**config.mk**
```make
export PLATFORM = ihp-sg13g2
export DESIGN_NAME = wb_pt_queue
export DESIGN_NICKNAME = d
export VERILOG_FILES = /design/src/rtl/wb_pt_queue.sv
export SDC_FILE = /design/constraint.sdc
export NUM_CORES = 1
export LEC_CHECK = 0
export ABC_AREA = 1
export BUFFER_PORTS_ARGS = -buffer_cell sg13g2_buf_2
export CAP_MARGIN = 0
export CORE_AREA = 20 20 83 86
export CTS_BUF_LIST = sg13g2_buf_4 sg13g2_buf_8
export DETAILED_ROUTE_END_ITERATION = 8
export DIE_AREA = 0 0 103 106
export PLACE_DENSITY_LB_ADDON = 0.12
export SYNTH_ARGS = -nofsm -noshare
export SYNTH_HDL_FRONTEND = slang
export SYNTH_SLANG_ARGS = --single-unit
```
**constraint.sdc**
```tcl
create_clock -name clk_i -period 1.8 [get_ports clk_i]
set_clock_uncertainty 0.15 [all_clocks]
set_input_delay 0.18 -clock clk_i [delete_from_list [all_inputs] [get_ports clk_i]]
set_output_delay 0.18 -clock clk_i [all_outputs]
set_load 0.1 [all_outputs]
```
**src/rtl/wb_pt_queue.sv**
```systemverilog
// In-order DEPTH x 1 FIFO remembering the we bit of each outstanding access.
module wb_pt_queue #(
  parameter int unsigned DEPTH = 4
) (
  input  logic                         clk_i,
  input  logic                         async_rst_i,
  input  logic                         push_i,
  input  logic                         pop_i,
  input  logic                         flush_i,
  input  logic                         we_i,
  output logic                         full_o,
  output logic                         empty_o,
  output logic                         head_we_o,
  output logic                         busy_o,
  output logic [$clog2(DEPTH+1)-1:0]   count_o
);
  localparam int unsigned PW = (DEPTH > 1) ? $clog2(DEPTH) : 1;
  localparam int unsigned CW = $clog2(DEPTH+1);

  logic [DEPTH-1:0] mem_q, mem_d;
  logic [PW-1:0]    wr_ptr_q, wr_ptr_d, rd_ptr_q, rd_ptr_d;
  logic [CW-1:0]    count_q, count_d;
  logic             busy_q, busy_d;
  logic             do_push, do_pop;

  // Wrap explicitly so non-power-of-two depths work.
  function automatic logic [PW-1:0] ptr_inc(input logic [PW-1:0] p);
    return (p == PW'(DEPTH-1)) ? '0 : p + PW'(1);
  endfunction

  assign full_o    = (count_q == CW'(DEPTH));
  assign empty_o   = (count_q == '0);
  assign head_we_o = mem_q[rd_ptr_q];
  assign busy_o    = busy_q;
  assign count_o   = count_q;

  always_comb begin
    mem_d    = mem_q;
    wr_ptr_d = wr_ptr_q;
    rd_ptr_d = rd_ptr_q;
    count_d  = count_q;
    do_pop   = pop_i & ~empty_o;
    do_push  = push_i & (~full_o | do_pop);
    if (flush_i) begin
      wr_ptr_d = '0;
      rd_ptr_d = '0;
      count_d  = '0;
    end else begin
      if (do_push) begin
        mem_d[wr_ptr_q] = we_i;
        wr_ptr_d        = ptr_inc(wr_ptr_q);
      end
      if (do_pop) rd_ptr_d = ptr_inc(rd_ptr_q);
      count_d = count_q + CW'(do_push) - CW'(do_pop);
    end
    busy_d = (count_d != '0);
  end

  always_ff @(posedge clk_i or posedge async_rst_i) begin
    if (async_rst_i) begin
      mem_q    <= '0;
      wr_ptr_q <= '0;
      rd_ptr_q <= '0;
      count_q  <= '0;
      busy_q   <= 1'b0;
    end else begin
      mem_q    <= mem_d;
      wr_ptr_q <= wr_ptr_d;
      rd_ptr_q <= rd_ptr_d;
      count_q  <= count_d;
      busy_q   <= busy_d;
    end
  end
endmodule

```
==> metrics.md, run 1 <==
| Metric | Value |
|---|---|
| Compound-cell area share of the yosys netlist | `0.1200` |
| Synth unique cells | `14` |
| Main combinational cell family by area after synthesis | `simple AND/OR/NAND/NOR gates` |
| Max Transition Viols Final | `0` |
| NumNets Final | `105` |
| Simple-Gate Fraction of Synth Area | `0.2607` |
| Worst EP arrival | `1130 ps` |
| Clk pwr share | `0.109` |
| Clock root buffer | `buf_4` |
| Clock sink count | `12` |
| Final hold vios | `0` |
| GRT Util Overall | `0.02736` |
| YS warnings | `1` |
| Hold WC Path Type | `primary input to register` |
| Pwr dens | `851.7 nW/um^2` |
| CP required | `1710 ps` |
| Final Power | `1.123 mW` |
| First-pass GRT wire length | `3.232 mm` |
| Post-cts gate resize count | `0` |
| Period utilization | `0.6743` |
| Syn_nets | `87` |
| Dominant cell type by area after synthesis | `dfrbpq_1` |
| Number of remaining DRC errors | `0` |
| Mapped cell area | `1149 sq um` |
| Top post-synthesis cells by area | `dfrbpq_1 51%, nand2_1 10%, inv_1 7.6%, a21oi_1 5.5%, nand3_1 5.5%` |
| Initial antenna violation count | `0` |
| Yosys top cell area share | `0.5119` |
| Finished Layout Cells | `98` |
| Tmin final | `1214 ps` |
| Post-CTS setup buffers | `0` |
| Status | `completed` |
| Starting Density | `0.3043` |
| Finished layout cell area | `1319 sq um` |
| I/O Pins | `13` |
| Synthesis-stage register bit count | `12` |
| H-tree depth | `1` |
| Critical path class | `register to register` |
| Leakage | `154.5 nW` |
| Worst-Margin Slew | `225.9 ps` |
| Multiplexer share of the synthesized area | `0` |
| Reg power frac | `0.464` |
| CTS tree | `built` |
| Worst-path clk slew | `50 ps` |
| Int Pwr | `652.8 uW` |
| Normalized max-slew margin | `0.9099` |
| Fmax | `823.9 MHz` |
| Seq/Total Area, Yosys | `0.5119` |
| Fillers | `271` |
| Tapcells | `0` |
| Die area | `10920 sq um` |
| Critical path peak fanout | `7` |
| Synth-to-layout area growth | `14.85%` |
| Startpoint types | `register` |
| Post-CTS Hold Fix Bufs | `0` |
| DR vias | `530` |
| Initial drt markers | `23` |
| Ant. Diodes | `0` |
| Routed WL | `1.911 mm` |
| Avg Cell Area, Syn | `14.18 sq um` |
| Antenna Nets Post-Route | `0` |
| Port Buffer Count | `12` |
| FP Rows | `16` |
| Peak supply drop | `6.448 mV` |
| Switching Fraction | `0.4188` |
| Setup TNS | `0 ps` |
| Largest net degree at the start of global routing | `9` |
| RSZ-0062 raised after global routing | `false` |
| Chip Height | `106 microns` |
| Dpl cell area | `1270 sq um` |
| Die width | `103 microns` |
| Vias per cell | `5.408` |
| Placed instance count | `94` |
| CTS max path bufs | `2` |
| Syn Inst Count | `81` |
| Clock network latency to the later pin of the worst-skew pair | `170 ps` |
| Psw | `470.5 uW` |
| Vias in the first global route | `556` |
| CTS Buf Count | `3` |
| Routed WL per cell | `19.50 microns` |
| Core area | `3774 sq um` |
| Comb pwr share | `0.426` |
| GP Congestion | `0.4682` |
| Drt pass-1 iters | `3` |
| XOR/XNOR Fraction of Synth Area | `0.02528` |
| Final HPWL DP | `1.565 mm` |
| Max-fanout violation count | `0` |
| Maxcap violations | `0` |
| Ratio of cells with drive above 1 in the final layout | `0.2551` |
| Grt total ovfl | `0` |
| Final setup fails | `0` |
| Crit. End Element | `register` |
-- cell type report --
type                            instances  area (sq um)  share of cell area
Clock inverter                          1         5.443            0.004127
Clock buffer                            3         43.55             0.03301
Inverter                               17         94.35             0.07153
Timing Repair Buffer                   13         116.1             0.08803
Sequential cell                        12         593.3              0.4498
Multi-Input combinational cell         52         466.3              0.3535
-- critical path, stage by stage, from the launching register on --
cell and delay, ps:
dfrbpq_2 220, nor2_2 60, nand2_2 80, nand2_2 60, nand3_1 80, nand2_1 90
nand3_1 140, nand2_1 70, nor2_2 40, nor2_2 60, nand2_1 50
-- synth_stat cells --
cell and instances:
o21ai_1 7, nand3_1 7, nand2_1 16, nor2_2 3, nor2_1 3, nor3_1 3, nor3_2 1, a22oi_1 1
a21oi_1 7, inv_2 1, xnor2_1 2, nand2_2 2, dfrbpq_1 12, inv_1 16
-- metal layers --
layer	share of wire	vias to the layer above	track usage	wire (microns)
Metal3	0.45	0	0.04477	857
Metal4	0	0	0	0
Metal5	0	-	0	0
Metal2	0.55	227	0.06805	1053
Metal1	-	303	-	-
-- cell usage in the layout (no fill, tap or decap) --
master,count
nand3_1,7
dfrbpq_1,9
inv_1,17
nand2_2,2
nor2_1,3
nor3_1,3
buf_1,1
buf_4,3
buf_2,12
nor3_2,1
inv_2,1
nand2_1,16
xnor2_1,2
a21oi_1,7
dfrbpq_2,3
nor2_2,3
a22oi_1,1
o21ai_1,7
-- path summary, 6_finish.rpt --
| kind | cells past startpoint | startpoint | slack (ps) | to |
|---|---|---|---|---|
| worst max-delay path | 10 | count_o[0] | 590 | busy_o |
| worst min-delay path | 2 | flush_i | 20 | rd_ptr_q[0] |
| worst max register to register | 10 | count_o[0] | 590 | busy_o |
| worst min register to register | 2 | mem_q[0] | 150 | mem_q[0] |
| max in group asynchronous | 3 | async_rst_i | 1050 | mem_q[1] |
| min in group asynchronous | 2 | async_rst_i | 150 | count_o[2] |
-- flip-flops by register name, summed over array words and instances (netlist names) --
signal and flops:
rd_ptr_q 2, wr_ptr_q 2, count_o 3, mem_q 4, busy_o 1
-- power groups by stage --
stage / Combinational [mW] / Sequential, mW / Clock, mW
final: 0.479 / 0.522 / 0.123
after global placement: 0.484 / 0.530 / 0
after CTS: 0.486 / 0.523 / 0.127
after detailed placement: 0.485 / 0.528 / 0
after global routing: 0.521 / 0.534 / 0.136
after floorplan: 0.279 / 0.638 / 0
-- kinds of logic after synthesis --
group                     after synthesis
buffers and inverters                  17
DFF                                    12
AOI/OAI and AO/OA                      15
and+or+nand+nor                        35
xor gates and xnor gates                2
-- metrics by stage --
step                hold WS, ps    util  worst slack, ps
floorplan                 88.72       -            12.70
global placement          131.9  0.3365            606.8
detailed placement        133.9  0.3365            595.5
CTS                       9.912  0.3495            578.0
global route              14.16  0.3495            402.4
finish                    15.59  0.3495            586.2
Power figures use the tool's default switching activity.
==> run 2, diff against run 1 <==
Settings changed: ABC_AREA 1 to 0, CORE_AREA 20 20 83 86 to not set, CORE_MARGIN set to 20, CORE_UTILIZATION set to 30, DIE_AREA 0 0 103 106 to not set.
Clock period 1.8 ns to 1.1 ns, I/O delays scaled along.
==> run 2 against run 1 <==
  * The flow now finishes with violations (negative setup slack)
  * Final cell count decreased by 1.0%
  * Flip-flop and latch count unchanged
  * Clock power increased by 57%
  * Combinational power decreased by 49%
  * Setup slack got worse by 590 ps
  * Power increased by 0.87%
  * Critical path depth decreased by 5
  * Synthesized cell count decreased by 16%
  * First-iteration DRC count decreased by 8.7%
  * Critical path type unchanged
  * Largest cell class unchanged
  * Largest power group unchanged
==> metrics.md, run 2 <==
| Metric | Value |
|---|---|
| GRT Util Overall | `0.02847 (+0.001111)` |
| Largest register FFs | `4 (unchanged)` |
| Clock network latency to the later pin of the worst-skew pair | `170 ps (about the same)` |
| Commonest cells post-synth | `12 x dfrbpq_1, 9 x nor2_1, 5 x inv_1` |
| First-pass GRT wire length | `3.391 mm (+4.9%)` |
| GP Congestion | `0.4792 (+2.3%)` |
| CTS Buf Count | `3 (unchanged)` |
| Die width | `104.6 microns (+1.6%)` |
| Worst-path clk slew | `40 ps (about the same)` |
| Synthesis-stage register bit count | `12 (unchanged)` |
| Tmin final | `1102 ps (-112.1 ps)` |
| CTS tree | `built` |
| Placed instance count | `90 (-4.3%)` |
| Grt total ovfl | `0 (unchanged)` |
| Syn Inst Count | `68 (-16%)` |
| Normalized max-slew margin | `0.9070 (-0.002932)` |
| Synth unique cells | `25 (+11)` |
| Port Buffer Count | `12 (unchanged)` |
| DR vias | `517 (-2.5%)` |
| Fmax | `907.7 MHz (+10%)` |
| Dominant cell type by area after synthesis | `dfrbpq_1` |
| Final Power | `1.133 mW (+0.87%)` |
| Final WS setup | `-1.664 ps (-587.9 ps)` |
| Finished Layout Cells | `97 (-1.0%)` |
| Critical path class | `register to register` |
| Starting Density | `0.3218 (+0.01750)` |
| Pwr dens | `733.9 nW/um^2 (-14%)` |
| RSZ-0062 raised after global routing | `true` |
| Max-fanout violation count | `0 (unchanged)` |
| Ratio of cells with drive above 1 in the final layout | `0.3196 (+0.06449)` |
| Crit. End Element | `register` |
| Die area | `10940 sq um (+0.21%)` |
| Critical path peak fanout | `5 (-2)` |
| Routed WL | `2.068 mm (+8.2%)` |
| FP Rows | `16 (unchanged)` |
| Initial antenna violation count | `0 (unchanged)` |
| Ant. Diodes | `0 (unchanged)` |
| Leakage | `154.3 nW (-0.14%)` |
| Final hold vios | `0 (unchanged)` |
| CP required | `1010 ps (-700 ps)` |
| Clock sink count | `12 (unchanged)` |
| Seq/Total Area, Yosys | `0.4696 (-0.04230)` |
| Status | `finished with violations` |
| Post-synth top flop | `dfrbpq_1` |
| CTS max path bufs | `2 (unchanged)` |
| Synth-to-layout area growth | `23.33%` |
| Worst-Margin Slew | `233.3 ps (+7.353 ps)` |
| Maxcap violations | `0 (unchanged)` |
| Yosys top cell area share | `0.4696 (-0.04230)` |
| Startpoint types | `register` |
| Final HPWL DP | `1.636 mm (+4.6%)` |
| Vias in the first global route | `572 (+2.9%)` |
| Max Transition Viols Final | `0 (unchanged)` |
| Routed WL per cell | `21.32 microns (+9.3%)` |
| Largest net degree at the start of global routing | `9 (unchanged)` |
| Syn_nets | `74 (-15%)` |
| Clock root buffer | `buf_4` |
| Number of remaining DRC errors | `0 (unchanged)` |
| Initial drt markers | `21 (-8.7%)` |
| H-tree depth | `1 (unchanged)` |
| NumNets Final | `104 (-0.95%)` |
| Hold WC Path Type | `primary input to async pin` |
| Top post-synthesis cells by area | `dfrbpq_1 47%, mux2_1 5.8%, buf_8 5.7%, nor2_1 5.2%, xnor2_1 3.5%` |
| Antenna Nets Post-Route | `0 (unchanged)` |
| Period utilization | `1.002 (+0.3272)` |
| Worst EP arrival | `1010 ps (-120 ps)` |
| YS warnings | `1 (unchanged)` |
| Most numerous cell in the Yosys netlist | `dfrbpq_1` |
| Failing checks | `negative setup slack` |
| I/O Pins | `13 (unchanged)` |
| Vias per cell | `5.330 (-1.4%)` |
| Most frequent cells in the layout | `13 x buf_2, 9 x dfrbpq_1, 9 x buf_1` |
| Most flops, register | `mem_q` |
| Commonest non-fill, non-tap cell in the layout | `buf_2` |
| Avg Cell Area, Syn | `18.41 sq um (+30%)` |
| Tapcells | `0 (unchanged)` |
| Core area | `3890 sq um (+3.1%)` |
| Final setup fails | `1 (+1)` |
| Drt pass-1 iters | `4 (+1)` |
| Chip Height | `104.6 microns (-1.3%)` |
| Mapped cell area | `1252 sq um (+9.0%)` |
| Peak supply drop | `7.083 mV (+9.8%)` |
run 2: cell types whose count changed in the layout (fill, tap and decap cells not counted), sizes merged, moves of 5 or more:
cell,previous run,this run
inv,18,6
buf,16,30
nand3,7,2
nand2,18,1
mux2,0,6
run 2: path summary, 6_finish.rpt:
kind | depth (start not counted) | slack, ps | from | endpoint
min in group clk_i | 4 | 100 | push_i | count_o[2]
worst min register to register | 1 | 170 | mem_q[0] | mem_q[0]
worst min-delay path | 2 | 70 | async_rst_i | count_o[2]
worst max register to register | 5 | -2 | count_o[0] | mem_q[0]
max in group asynchronous | 3 | 520 | async_rst_i | rd_ptr_q[0]
worst max-delay path | 5 | -2 | count_o[0] | mem_q[0]
run 2: cell type report:
class | instances | area, sq um
Clock buffer | 3 | 43.55
Inverter | 5 | 27.22
Multi-Input combinational cell | 47 | 567.9
Sequential cell | 12 | 593.3
Timing Repair Buffer | 29 | 306.6
Clock inverter | 1 | 5.443
Fill cell | 253 | 2346
run 2: stage by stage:
step	cell area (sq um)	utilization	setup TNS, ps	setup WS (ps)	hold WS, ps
6_report	1544	0.3969	-1.664	-1.664	71.84
5_1_grt	1544	0.3969	-227.3	-69.25	83.58
3_3_place_gp	1403	0.3605	0	6.187	123.5
2_1_floorplan	1263	-	-1827	-369.0	89.16
3_5_place_dp	1403	0.3605	0	4.588	129.3
4_1_cts	1522	0.3913	0	1.240	75.54
run 2: repair_timing:
item,CTS,global route
setup buffers,0,1
setup endpoints to repair,5,10
gates cloned,0,0
gates resized for setup,6,4
hold endpoints to repair,5,0
hold buffers,2,0
pin swaps,3,3
run 2: report_power, final:
group / internal (mW) / total (mW) / switching (mW)
sequential: 0.671 / 0.695 / 0.0239
clock: 0.103 / 0.193 / 0.0897
combinational: 0.101 / 0.245 / 0.145
run 2: cells by family (layout without fill, tap and decap cells):
kind of cell / after synthesis / count (layout) / synth area share
DFF: 12 / 12 / 0.4696
xor gates and xnor gates: 5 / 5 / 0.05797
muxes: 7 / 7 / 0.1203
buffers and inverters: 9 / 38 / 0.08406
and+or+nand+nor: 26 / 26 / 0.1986
AOI/OAI and AO/OA: 9 / 9 / 0.06957
run 2: routing by layer:
| metal | vias up | routed length, microns | share of wire | global-route usage |
|---|---|---|---|---|
| Metal1 | 303 | - | - | - |
| Metal2 | 214 | 1124 | 0.54 | 0.07091 |
| Metal3 | 0 | 944 | 0.46 | 0.04622 |
| Metal4 | 0 | 0 | 0 | 0 |
| Metal5 | - | 0 | 0 | 0 |
run 2: critical path: stages (launching register included):
cell and delay (ps):
dfrbpq_2 200, or2_1 90, o21ai_1 130, buf_1 100
nor4_1 130, mux2_1 190
